==> config.mk <==
export PLATFORM = asap7
export DESIGN_NAME = fft_sequencer
export DESIGN_NICKNAME = d
export VERILOG_FILES = /design/src/rtl/fft_sequencer.sv
export SDC_FILE = /design/constraint.sdc
export NUM_CORES = 1
export LEC_CHECK = 0
export BUFFER_PORTS_ARGS = -buffer_cell BUFx2_ASAP7_75t_R
export CORE_MARGIN = 2.5
export CORE_UTILIZATION = 40
export CORNER = TC
export DETAILED_ROUTE_END_ITERATION = 6
export PLACE_DENSITY_LB_ADDON = 0.3
export SLEW_MARGIN = 15
export SYNTH_ARGS = -nofsm -noshare
export SYNTH_HDL_FRONTEND = slang
export SYNTH_SLANG_ARGS = --single-unit
==> constraint.sdc <==
# times in ps, capacitances in fF
create_clock -name clk -period 380 [get_ports clk]
set_input_delay 38 -clock clk [delete_from_list [all_inputs] [get_ports clk]]
set_output_delay 38 -clock clk [all_outputs]
set_load 1 [all_outputs]
==> src/rtl/fft_sequencer.sv <==
// fft_sequencer: drives one shared radix-2 butterfly through an 8-point
// DIT FFT, with bit-reversed load, in-place update and natural-order unload.
module fft_sequencer #(
    parameter int LOG2N    = 3,
    parameter int WIDTH    = 8,
    parameter int BFLY_LAT = 1
) (
    input  logic                 clk,
    input  logic                 rst,
    input  logic                 in_valid,
    input  logic [2*WIDTH-1:0]   in_data,
    output logic                 in_ready,
    output logic                 out_valid,
    output logic [2*WIDTH-1:0]   out_data,
    input  logic                 out_ready,
    output logic                 bf_valid,
    output logic [2*WIDTH-1:0]   bf_a,
    output logic [2*WIDTH-1:0]   bf_b,
    output logic [LOG2N-1:0]     twiddle_idx,
    input  logic [2*WIDTH-1:0]   bf_y0,
    input  logic [2*WIDTH-1:0]   bf_y1,
    output logic                 busy,
    output logic                 done
);
    localparam int N  = 1 << LOG2N;
    localparam int DW = 2 * WIDTH;

    localparam logic [1:0] S_LOAD   = 2'd0;
    localparam logic [1:0] S_ISSUE  = 2'd1;
    localparam logic [1:0] S_WAIT   = 2'd2;
    localparam logic [1:0] S_UNLOAD = 2'd3;

    localparam logic [2:0]       LAT  = 3'(BFLY_LAT);
    localparam logic [LOG2N-1:0] LAST = LOG2N'(N - 1);

    logic [1:0]       state_q, state_d;
    logic [LOG2N-1:0] cnt_q, cnt_d;
    logic [1:0]       s_q, s_d;
    logic [1:0]       k_q, k_d;
    logic [2:0]       wcnt_q, wcnt_d;
    logic [LOG2N-1:0] a_q, a_d;
    logic [LOG2N-1:0] b_q, b_d;
    logic [DW-1:0]    mem_q [N];
    logic [DW-1:0]    mem_d [N];

    logic [LOG2N-1:0] addr_a, addr_b, tw;

    // Operand pair and twiddle for stage s, butterfly k
    always_comb begin
        addr_a = '0;
        addr_b = '0;
        tw     = '0;
        unique case (s_q)
            2'd0: begin
                addr_a = {k_q, 1'b0};
                addr_b = addr_a | 3'd1;
            end
            2'd1: begin
                addr_a = {k_q[1], 1'b0, k_q[0]};
                addr_b = addr_a | 3'd2;
                tw     = {1'b0, k_q[0], 1'b0};
            end
            default: begin
                addr_a = {1'b0, k_q};
                addr_b = addr_a | 3'd4;
                tw     = {1'b0, k_q};
            end
        endcase
    end

    // Sequencer next-state, outputs and working-store updates
    always_comb begin
        state_d     = state_q;
        cnt_d       = cnt_q;
        s_d         = s_q;
        k_d         = k_q;
        wcnt_d      = wcnt_q;
        a_d         = a_q;
        b_d         = b_q;
        mem_d       = mem_q;
        in_ready    = 1'b0;
        out_valid   = 1'b0;
        out_data    = '0;
        bf_valid    = 1'b0;
        bf_a        = '0;
        bf_b        = '0;
        twiddle_idx = '0;
        busy        = 1'b0;
        done        = 1'b0;
        unique case (state_q)
            S_LOAD: begin
                in_ready = 1'b1;
                if (in_valid && !rst) begin
                    mem_d[{cnt_q[0], cnt_q[1], cnt_q[2]}] = in_data;
                    cnt_d = cnt_q + 1'b1;
                    if (cnt_q == LAST) begin
                        state_d = S_ISSUE;
                        s_d     = '0;
                        k_d     = '0;
                    end
                end
            end
            S_ISSUE: begin
                busy        = 1'b1;
                bf_valid    = 1'b1;
                bf_a        = mem_q[addr_a];
                bf_b        = mem_q[addr_b];
                twiddle_idx = tw;
                a_d         = addr_a;
                b_d         = addr_b;
                wcnt_d      = LAT;
                state_d     = S_WAIT;
            end
            S_WAIT: begin
                busy = 1'b1;
                if (wcnt_q == 3'd1) begin
                    if (!rst) begin
                        mem_d[a_q] = bf_y0;
                        mem_d[b_q] = bf_y1;
                    end
                    k_d = k_q + 1'b1;
                    if (k_q == 2'd3) begin
                        s_d = s_q + 1'b1;
                    end
                    if (s_q == 2'd2 && k_q == 2'd3) begin
                        state_d = S_UNLOAD;
                        s_d     = '0;
                    end else begin
                        state_d = S_ISSUE;
                    end
                end else begin
                    wcnt_d = wcnt_q - 1'b1;
                end
            end
            default: begin
                out_valid = 1'b1;
                out_data  = mem_q[cnt_q];
                if (out_ready) begin
                    cnt_d = cnt_q + 1'b1;
                    if (cnt_q == LAST) begin
                        done    = 1'b1;
                        state_d = S_LOAD;
                    end
                end
            end
        endcase
    end

    // Control registers with synchronous reset
    always_ff @(posedge clk) begin
        if (rst) begin
            state_q <= S_LOAD;
            cnt_q   <= '0;
            s_q     <= '0;
            k_q     <= '0;
            wcnt_q  <= '0;
            a_q     <= '0;
            b_q     <= '0;
        end else begin
            state_q <= state_d;
            cnt_q   <= cnt_d;
            s_q     <= s_d;
            k_q     <= k_d;
            wcnt_q  <= wcnt_d;
            a_q     <= a_d;
            b_q     <= b_d;
        end
    end

    // Working store keeps its contents across reset
    always_ff @(posedge clk) begin
        mem_q <= mem_d;
    end
endmodule

==> metrics, run 1 <==
post-route setup slack=-10.6 ps; GRT Overall Usage=0.106; Period Utilization, post-route=1.03; Detail Route M4 WL=1020 µm; Slew headroom=0.566; # placed instances=1832; sum of negative setup slack=-155 ps; # diodes=0; Post-Syn Area=197 µm²; skew final=7.89 ps; CTS max path bufs=2; hold slack=9.10 ps; DRT Pass-1 Iters=4; PD cells=12600 mW/mm²; wire per inst=3.53 µm; IO buf count=106; dpl ws=26.6 ps; Num CTS Buffers=17; Syn. warnings=1; fin area=223 µm²; die area=741 µm²; CTS root buf=BUFx8; worst slew pin tran=139 ps; Vias/cell=9.48; clock sinks=146; Die Height=27.2 µm; grt M3 use=0.196; P&R area growth vs syn=13.1%; Tmin final=391 ps; row count=81; clk slew on worst S/H paths=13 ps; post-synthesis sequential element count=146; Fin. Hold Viols=0; drt total wl=6870 µm; Reg area=42.6 µm²; Max Slew Vio Count=0; register area share after synthesis=0.216; Max VDD drop=0.00520 V; failing checks=setup timing; Critical Path RT=342 ps; GR Util M4=0.0370; Layout fillers=2415; placed inst area=200 µm²; nets=1823; largest net degree at the start of global routing=56; DRC=0; number of top-level pins=108; RSZ-0062 raised after global routing=true; CTS H-tree lvls=4; DP Wirelength=5050 µm; worst hold path class=input port to flip-flop; total power draw=2.81 mW; Top Usage Layer GRT=M2; Final ANT Viol Nets=0; Synth Area per Inst=0.117 µm²; Vias=18.4k; routed length on M2=2590 µm; CP Capture Type=output pin; outcome=finished, violations left; area occupied by multi-input gates=139 µm²; M3 wire length=3060 µm; layout cell share with drive strength beyond 1=0.409; gr ovfl total=0; fin cells=1945; crit path DAT=353 ps; CP Launch Type=flip-flop; final RePlAce weighted congestion=0.605; Distinct cells, synth=38; P_leak=240 nW; maximum fanout along the worst path=8; die width=27.2 µm; syn_nets=1745; Starting Density=0.408; MaxCap Viol Count=0; first-pass GRT wire length=9700 µm; Setup CP Type=flip-flop to output pin; FMAX=2560 MHz; CTS tree=done; final core utilization=0.461; M2 global-route usage=0.263; Post-Syn Instances=1693; core area=484 µm²; first-iteration detailed-routing DRC count=568; endpoints failing setup=33; worst skew pair latency=81 ps; vias in the first global route=15.1k
[metal layers]
metal / vias to the layer above / share of wire
M6: 0 / 0
M5: 2 / 0.030
M1: 6490 / -
M2: 9889 / 0.38
M4: 179 / 0.15
M7: - / 0
M3: 1871 / 0.45
[flip-flops by register name, indices dropped and copies added, names as in the netlist]
register and flops:
k_q 2, s_q 2, b_q 3, a_q 3
state_q 2, cnt_q 3, wcnt_q 3, mem_q 128
[where the power goes]
part           internal, mW  switching [mW]
combinational         0.709           0.528
sequential            0.715           0.216
clock                 0.424           0.216
total                  1.85           0.960
[synth_stat cells]
master / instances / area share
NOR2x1: 35 / 0.016
INVx1: 57 / 0.013
BUFx2: 157 / 0.058
AO32x1: 36 / 0.021
INVx3: 2 / 0.00074
AO221x1: 42 / 0.031
AND2x4: 1 / 0.00074
OR4x1: 8 / 0.0041
BUFx6f: 8 / 0.0059
NOR3x1: 1 / 0.00081
XNOR2x2: 2 / 0.0016
DFFHQNx1: 146 / 0.22
BUFx3: 18 / 0.0080
BUFx12f: 6 / 0.0080
OAI21x1: 19 / 0.011
AND3x1: 72 / 0.032
AOI211x1: 2 / 0.0018
OA211x2: 58 / 0.034
AO33x2: 4 / 0.0030
NAND2x2: 4 / 0.0030
AOI21x1: 111 / 0.066
AO21x1: 269 / 0.12
TIELOx1: 1 / 0.00022
INVx2: 4 / 0.0012
OR3x1: 27 / 0.012
OR5x1: 1 / 0.00059
OR3x2: 2 / 0.0010
OR2x2: 4 / 0.0018
OA31x2: 1 / 0.0011
BUFx4f: 3 / 0.0018
OA21x2: 223 / 0.12
OAI22x1: 41 / 0.030
NAND2x1: 62 / 0.027
AND3x2: 1 / 0.00052
NOR2x2: 7 / 0.0052
AND2x2: 107 / 0.047
AND4x1: 50 / 0.026
AOI22x1: 101 / 0.075
[critical path, stage by stage (launching register included)]
cell	delay, ps
DFFHQNx1	56
BUFx10	29
AO21x2	40
BUFx12f	27
AND2x4	23
AO21x1	22
OA21x2	25
OAI22x1	17
BUFx3	24
[cell usage in the layout (no fill, tap or decap), types with 34 or more instances in the layout]
cell        n
OAI22x1    41
AND4x1     50
DFFHQNx1  141
NAND2x1    55
AND2x2     73
AND3x1     72
AO221x1    42
AOI21x1   111
INVx1      54
OA211x2    58
BUFx2      82
OA21x2    224
AO21x1    267
AOI22x1   101
BUFx3     114
AO32x1     36
BUFx6f     34
[final timing paths]
kind,from,endpoint,slack [ps],cells past startpoint
setup reg to reg,cnt_q[2]$_SDFFE_PP0P_,mem_q[26]$_DFFE_PP_,25,5
setup / recovery,k_q[0]$_SDFFE_PP0P_,bf_a[8],-11,8
hold / removal,out_ready,state_q[0]$_SDFFE_PP0P_,9,4
hold reg to reg,wcnt_q[2]$_SDFFE_PP0P_,wcnt_q[2]$_SDFFE_PP0P_,79,2
[logic make-up (layout without fill, tap and decap cells)]
logic type | count (synthesis) | after routing | synth area share
DFF | 146 | 146 | 0.216
and+or+nand+nor | 382 | 382 | 0.178
xor gates and xnor gates | 2 | 2 | 0.00162
other | 1 | 1 | 0.000222
buffers and inverters | 255 | 344 | 0.0962
AOI/OAI and AO/OA | 907 | 908 | 0.509
[what timing repair did]
item                                    in CTS  in global routing
resized for setup                          153                 53
endpoints found under the setup margin      46                 48
setup buffers                               44                  1
hold endpoints to repair                    83                  0
hold buffers                                18                  0
gates cloned                                18                  1
pin swaps                                   10                 13
[final cells by class]
type                       count  share of cell area
multi-input combinational   1292               0.624
timing repair buffer         250               0.114
clock inverter                 6             0.00353
tie                            1            0.000196
tap                          162              0.0212
inverter                      63              0.0133
clock buffer                  25              0.0332
sequential                   146               0.191
(Power assumes the default switching activity.)
==> inputs of run 2 (changes only) <==
Settings changed: ABC_AREA set to 1.
==> metrics, run 2 <==
worst flop-to-flop path endpoint=mem_q[25]$_DFFE_PP_; Final ANT Viol Nets=0; syn_nets=2045; failing checks=setup timing; MaxCap Viol Count=0; R2R depth=7; Tmin final=397 ps; GRT Overall Usage=0.115; P&R area growth vs syn=12.9%; Die Height=28.8 µm; wire per inst=3.71 µm; Period Utilization, post-route=1.04; Slew headroom=0.204; Critical R2R Launch=state_q[0]$_SDFFE_PP0P_; crit path DAT=359 ps; CTS root buf=BUFx8; Adder-Cell Fraction of Synth Area=0; P_leak=263 nW; number of top-level pins=108; total power draw=1.45 mW; row count=87; # diodes=0; post-synthesis sequential element count=146; largest net degree at the start of global routing=129; most frequent cells in the layout=OAI21x1, AOI21x1, AND3x1; outcome=finished, violations left; Starting Density=0.406; most frequent cell after synthesis=OAI21x1; gr ovfl total=0; Syn. warnings=1; worst-path cell chain=BUFx6f -> NAND2x2 -> INVx5 -> BUFx6f -> NAND2x1 -> OA21x2 -> NAND2x2 -> NAND2x1 -> AOI21x1 -> BUFx3; Endpoint, Worst Hold=mem_q[26]$_DFFE_PP_; Max VDD drop=0.00421 V; DRT Pass-1 Iters=4; Max Slew Vio Count=0; first-pass GRT wire length=11300 µm; nets=2123; final core utilization=0.459; clk slew on worst S/H paths=15 ps; CP Launch Type=flip-flop; Synth area leader=OAI21x1; Layout fillers=2804; Post-Syn Instances=1993; max FFs per register=128; Synth Area per Inst=0.114 µm²; Vias=20.0k; Vias/cell=8.88; FF-to-FF setup slack=-5 ps; dominant synthesized flop cell=DFFHQNx1; post-synthesis simple-gate area fraction=0.254; complex-gate fraction of the synthesized area=0.454; CTS H-tree lvls=4; worst hold path class=input port to flip-flop; endpoints failing setup=47; Setup CP Type=flip-flop to output pin; maximum fanout along the worst path=13; skew final=7.16 ps; CTS max path bufs=2; Synth top cells by count=OAI21x1, AOI21x1, AND3x1; top post-synthesis cells by area=OAI21x1, DFFHQNx1, AOI21x1, AND3x1, NAND2x1; sum of negative setup slack=-311 ps; drt total wl=8380 µm; hold path depth=4; IO buf count=106; vias in the first global route=16.1k; Buf/Inv on CP=4; Num CTS Buffers=17; XOR/XNOR Fraction of Synth Area=0; asr flop ratio synth=0; Fin. Hold Viols=0; Yosys top cell area share=0.218; first-iteration detailed-routing DRC count=326; layout cell share with drive strength beyond 1=0.217; CTS tree=done; post-route setup slack=-16.9 ps; dpl ws=27.8 ps; RSZ-0062 raised after global routing=true; CP Capture Type=output pin; commonest non-fill, non-tap cell in the layout=OAI21x1; final RePlAce weighted congestion=0.624; DP Wirelength=6010 µm; clock sinks=146; Post-Syn Area=227 µm²; Biggest register=mem_q; CP max stage cell=DFFHQNx2; die width=28.8 µm; Distinct cells, synth=29; FMAX=2520 MHz; core area=558 µm²; die area=830 µm²; PD cells=5680 mW/mm²; worst skew pair latency=81 ps; DRC=0; worst slew pin tran=255 ps; largest family of logic cells by synthesized area=compound AO/OA/AOI/OAI gates; Critical Path RT=342 ps; crit-path max cell delay=70 ps; delay-heaviest family, CP=buffers and inverters; worst hold start=in_data[10]; register area share after synthesis=0.188
[run 2: cell types whose count changed in the layout (fill, tap and decap cells not counted), sizes merged, moves of 108 or more]
| cell | change |
|---|---|
| OAI21 | +404 |
| OA21 | -204 |
| AO21 | -194 |
| INV | +137 |
| AND3 | +123 |
| NAND2 | +108 |
[run 2: timing repair]
item,CTS,global route
resized for setup,122,126
gates cloned,11,11
setup buffers,22,18
pin swaps,44,61
endpoints found under the hold margin,8,0
hold buffers,1,0
endpoints found under the setup margin,48,48
[run 2: how the worst max path moves through the flow]
stage                           to  slack, ps               startpoint  depth (start not counted)
final                      bf_b[2]        -17      s_q[1]$_SDFFE_PP0P_                         10
after global routing       bf_b[0]        -29      s_q[1]$_SDFFE_PP0P_                         10
after CTS                  bf_b[0]        -15      s_q[1]$_SDFFE_PP0P_                         10
after detailed placement   bf_a[6]         28  state_q[0]$_SDFFE_PP0P_                          7
after global placement     bf_a[6]         33  state_q[0]$_SDFFE_PP0P_                          7
after floorplan           bf_a[11]         76      k_q[0]$_SDFFE_PP0P_                          9
[run 2: logic make-up (layout without fill, tap and decap cells)]
group | Yosys count | in the layout
buffers and inverters | 384 | 474
AND/OR/NAND/NOR | 601 | 601
other | 1 | 1
flip-flops | 146 | 146
AO/OA/AOI/OAI | 861 | 861
[run 2: routing by layer]
| metal | wire (µm) | up-vias | part of all wire | track usage |
|---|---|---|---|---|
| M1 | - | 7015 | - | - |
| M2 | 3070 | 11100 | 0.37 | 0.277 |
| M3 | 3650 | 1838 | 0.44 | 0.201 |
| M4 | 1460 | 124 | 0.17 | 0.0621 |
| M5 | 191 | 6 | 0.023 | 0.0205 |
| M6 | 2 | 0 | 0.00024 | 0 |
| M7 | 0 | - | 0 | 0 |
[run 2: layout make-up]
cell class,instances,area (µm²),area share
inverters,197,9.00,0.0351
clock buffers,23,6.82,0.0266
clock inverters,8,0.919,0.00359
repair buffers,245,27.0,0.106
repair inverters,1,0.102,0.000399
flip-flops and latches,146,42.6,0.167
well taps,174,5.07,0.0198
tie cells,1,0.0437,0.000171
multi-input cells,1462,164,0.642
[run 2: power breakdown]
group	leakage (nW)	internal [mW]	switching (mW)
sequential	32.4	0.499	0.0147
clock	11.6	0.391	0.225
combinational	219	0.123	0.200
[run 2: worst min-delay path: cells and delay by family]
kind | cells | cell delay [ps]
simple gates | 1 | 21
buf+inv | 1 | 23
compound gates | 2 | 19
[run 2: through the flow]
stage / hold WS [ps] / cells / cell area (µm²)
finish: 6.22 / 2257 / 256
global route: 4.95 / 2257 / 256
CTS: 2.82 / 2232 / 249
detailed placement: 69.2 / 2167 / 234
global placement: 68.6 / 2167 / 234
floorplan: 54.4 / 1993 / 227
==> inputs of run 3 (changes only) <==
==> constraint.sdc (replaced) <==
# times in ps, capacitances in fF
create_clock -name clk -period 360 [get_ports clk]
set_input_delay 72 -clock clk [delete_from_list [all_inputs] [get_ports clk]]
set_output_delay 72 -clock clk [all_outputs]
set_load 1 [all_outputs]
==> metrics, run 3 (synthesized netlist as in run 2, its figures left out) <==
outcome=finished, violations left; failing checks=setup timing; fin area=256 µm²; Die Height=28.8 µm; worst slew pin tran=208 ps; CTS H-tree lvls=4; layout cell share with drive strength beyond 1=0.209; Slew headroom=0.351; Num CTS Buffers=17; Max Slew Vio Count=0; Final ANT Viol Nets=0; maximum fanout along the worst path=32; final RePlAce weighted congestion=0.621; wire per inst=3.65 µm; core area=558 µm²; sw frac=0.304; endpoints failing setup=63; Vias=20.2k; CTS tree=done; most frequent cells in the layout=OAI21x1, AOI21x1, AND3x1; DRT Pass-1 Iters=4; Comb pwr share=0.225; Biggest register=mem_q; Critical Path RT=288 ps; P&R area growth vs syn=13.0%; Setup CP Type=flip-flop to output pin; IO buf count=106; P_leak=267 nW; nets=2135; Sequential Power Share=0.349; CP Capture Type=output pin; sw power=473 µW; MaxCap Viol Count=0; placed inst area=237 µm²; worst hold path class=input port to flip-flop; row count=87; CP Launch Type=flip-flop; drt total wl=8280 µm; clk slew on worst S/H paths=13 ps; commonest non-fill, non-tap cell in the layout=OAI21x1; Fin. Hold Viols=0; Period Utilization, post-route=1.19; clock sinks=146; RSZ-0062 raised after global routing=true; Clock power frac=0.426; Post-CTS Hold Fix Bufs=0; number of top-level pins=108; Tmin final=427 ps; FMAX=2340 MHz; total power draw=1.56 mW; CTS root buf=BUFx8; # diodes=0; Pint=1.08 mW; Starting Density=0.406; PD cells=6080 mW/mm²; first-iteration detailed-routing DRC count=480; CTS max path bufs=2; GRT Overall Usage=0.117; first-pass GRT wire length=11600 µm; worst skew pair latency=82 ps; hold slack=32.7 ps; max FFs per register=128; gr ovfl total=0; Vias/cell=8.88; skew final=9.72 ps; post-route setup slack=-66.9 ps; vias in the first global route=16.5k; Max VDD drop=0.00426 V; die width=28.8 µm; DP Wirelength=6180 µm; crit path DAT=355 ps; die area=830 µm²; DRC=0; largest net degree at the start of global routing=104
## run 3: changes by cell type in the layout (fill, tap and decap cells not counted), sizes merged
cell,previous run,this run
BUF,268,279
INV,205,207
## run 3: per-layer routing
| layer | vias up | GRT usage | share of wire | wire length [µm] |
|---|---|---|---|---|
| M1 | 7046 | - | - | - |
| M4 | 160 | 0.0661 | 0.17 | 1420 |
| M7 | - | 0 | 0 | 0 |
| M5 | 10 | 0.0208 | 0.024 | 202 |
| M2 | 11100 | 0.276 | 0.37 | 3060 |
| M3 | 1880 | 0.209 | 0.43 | 3590 |
| M6 | 0 | 0 | 0.00048 | 4 |
## run 3: worst paths after layout
| check | endpoint | from | cells after the start | slack, ps |
|---|---|---|---|---|
| max | bf_a[10] | s_q[1]$_SDFFE_PP0P_ | 8 | -67 |
| max reg2reg | mem_q[8]$_DFFE_PP_ | state_q[1]$_SDFFE_PP0P_ | 10 | -16 |
| min reg2reg | mem_q[58]$_DFFE_PP_ | mem_q[58]$_DFFE_PP_ | 3 | 72 |
| min | wcnt_q[2]$_SDFFE_PP0P_ | rst | 3 | 33 |
## run 3: area by class of cell
| cell class | count | area (µm²) |
|---|---|---|
| Clock buffer | 21 | 6.74 |
| Clock inverter | 11 | 1.25 |
| Fill cell | 2828 | 302 |
| Inverter | 197 | 8.98 |
| Multi-Input combinational cell | 1462 | 162 |
| Sequential cell | 146 | 42.6 |
| Tap cell | 174 | 5.07 |
| Tie cell | 1 | 0.0437 |
| Timing Repair Buffer | 258 | 29.5 |
## run 3: worst max-delay path, stage by stage (launching register included)
cell and delay [ps]:
DFFHQNx1 57, BUFx3 28, NAND2x2 19, BUFx5 45, AND3x1 39, AOI211x1 15, OAI21x1 20, NAND2x1 14
BUFx3 20
## run 3: per-stage QoR
stage               setup WS (ps)   util  std cells  setup TNS (ps)
floorplan                    21.9      -       1993               0
global placement             3.30  0.425       2188               0
detailed placement          0.883  0.425       2188               0
CTS                         -65.7  0.456       2267           -2368
global route                -75.3  0.459       2270           -3000
finish                      -66.9  0.459       2270           -2630
## run 3: power by group through the flow
stage	Clock (mW)	Combinational [mW]	Sequential (mW)
after global placement	0	0.316	0.556
after global routing	0.675	0.362	0.544
final	0.662	0.351	0.544
after detailed placement	0	0.319	0.557
after floorplan	0	0.267	0.553
after CTS	0.661	0.342	0.543
## run 3: what timing repair did
item                                    4_1_cts  5_1_grt
cloned                                       21        0
setup buffers                                26        3
gates resized for setup                     162       38
pin swaps                                    42       50
endpoints found under the setup margin       50       67
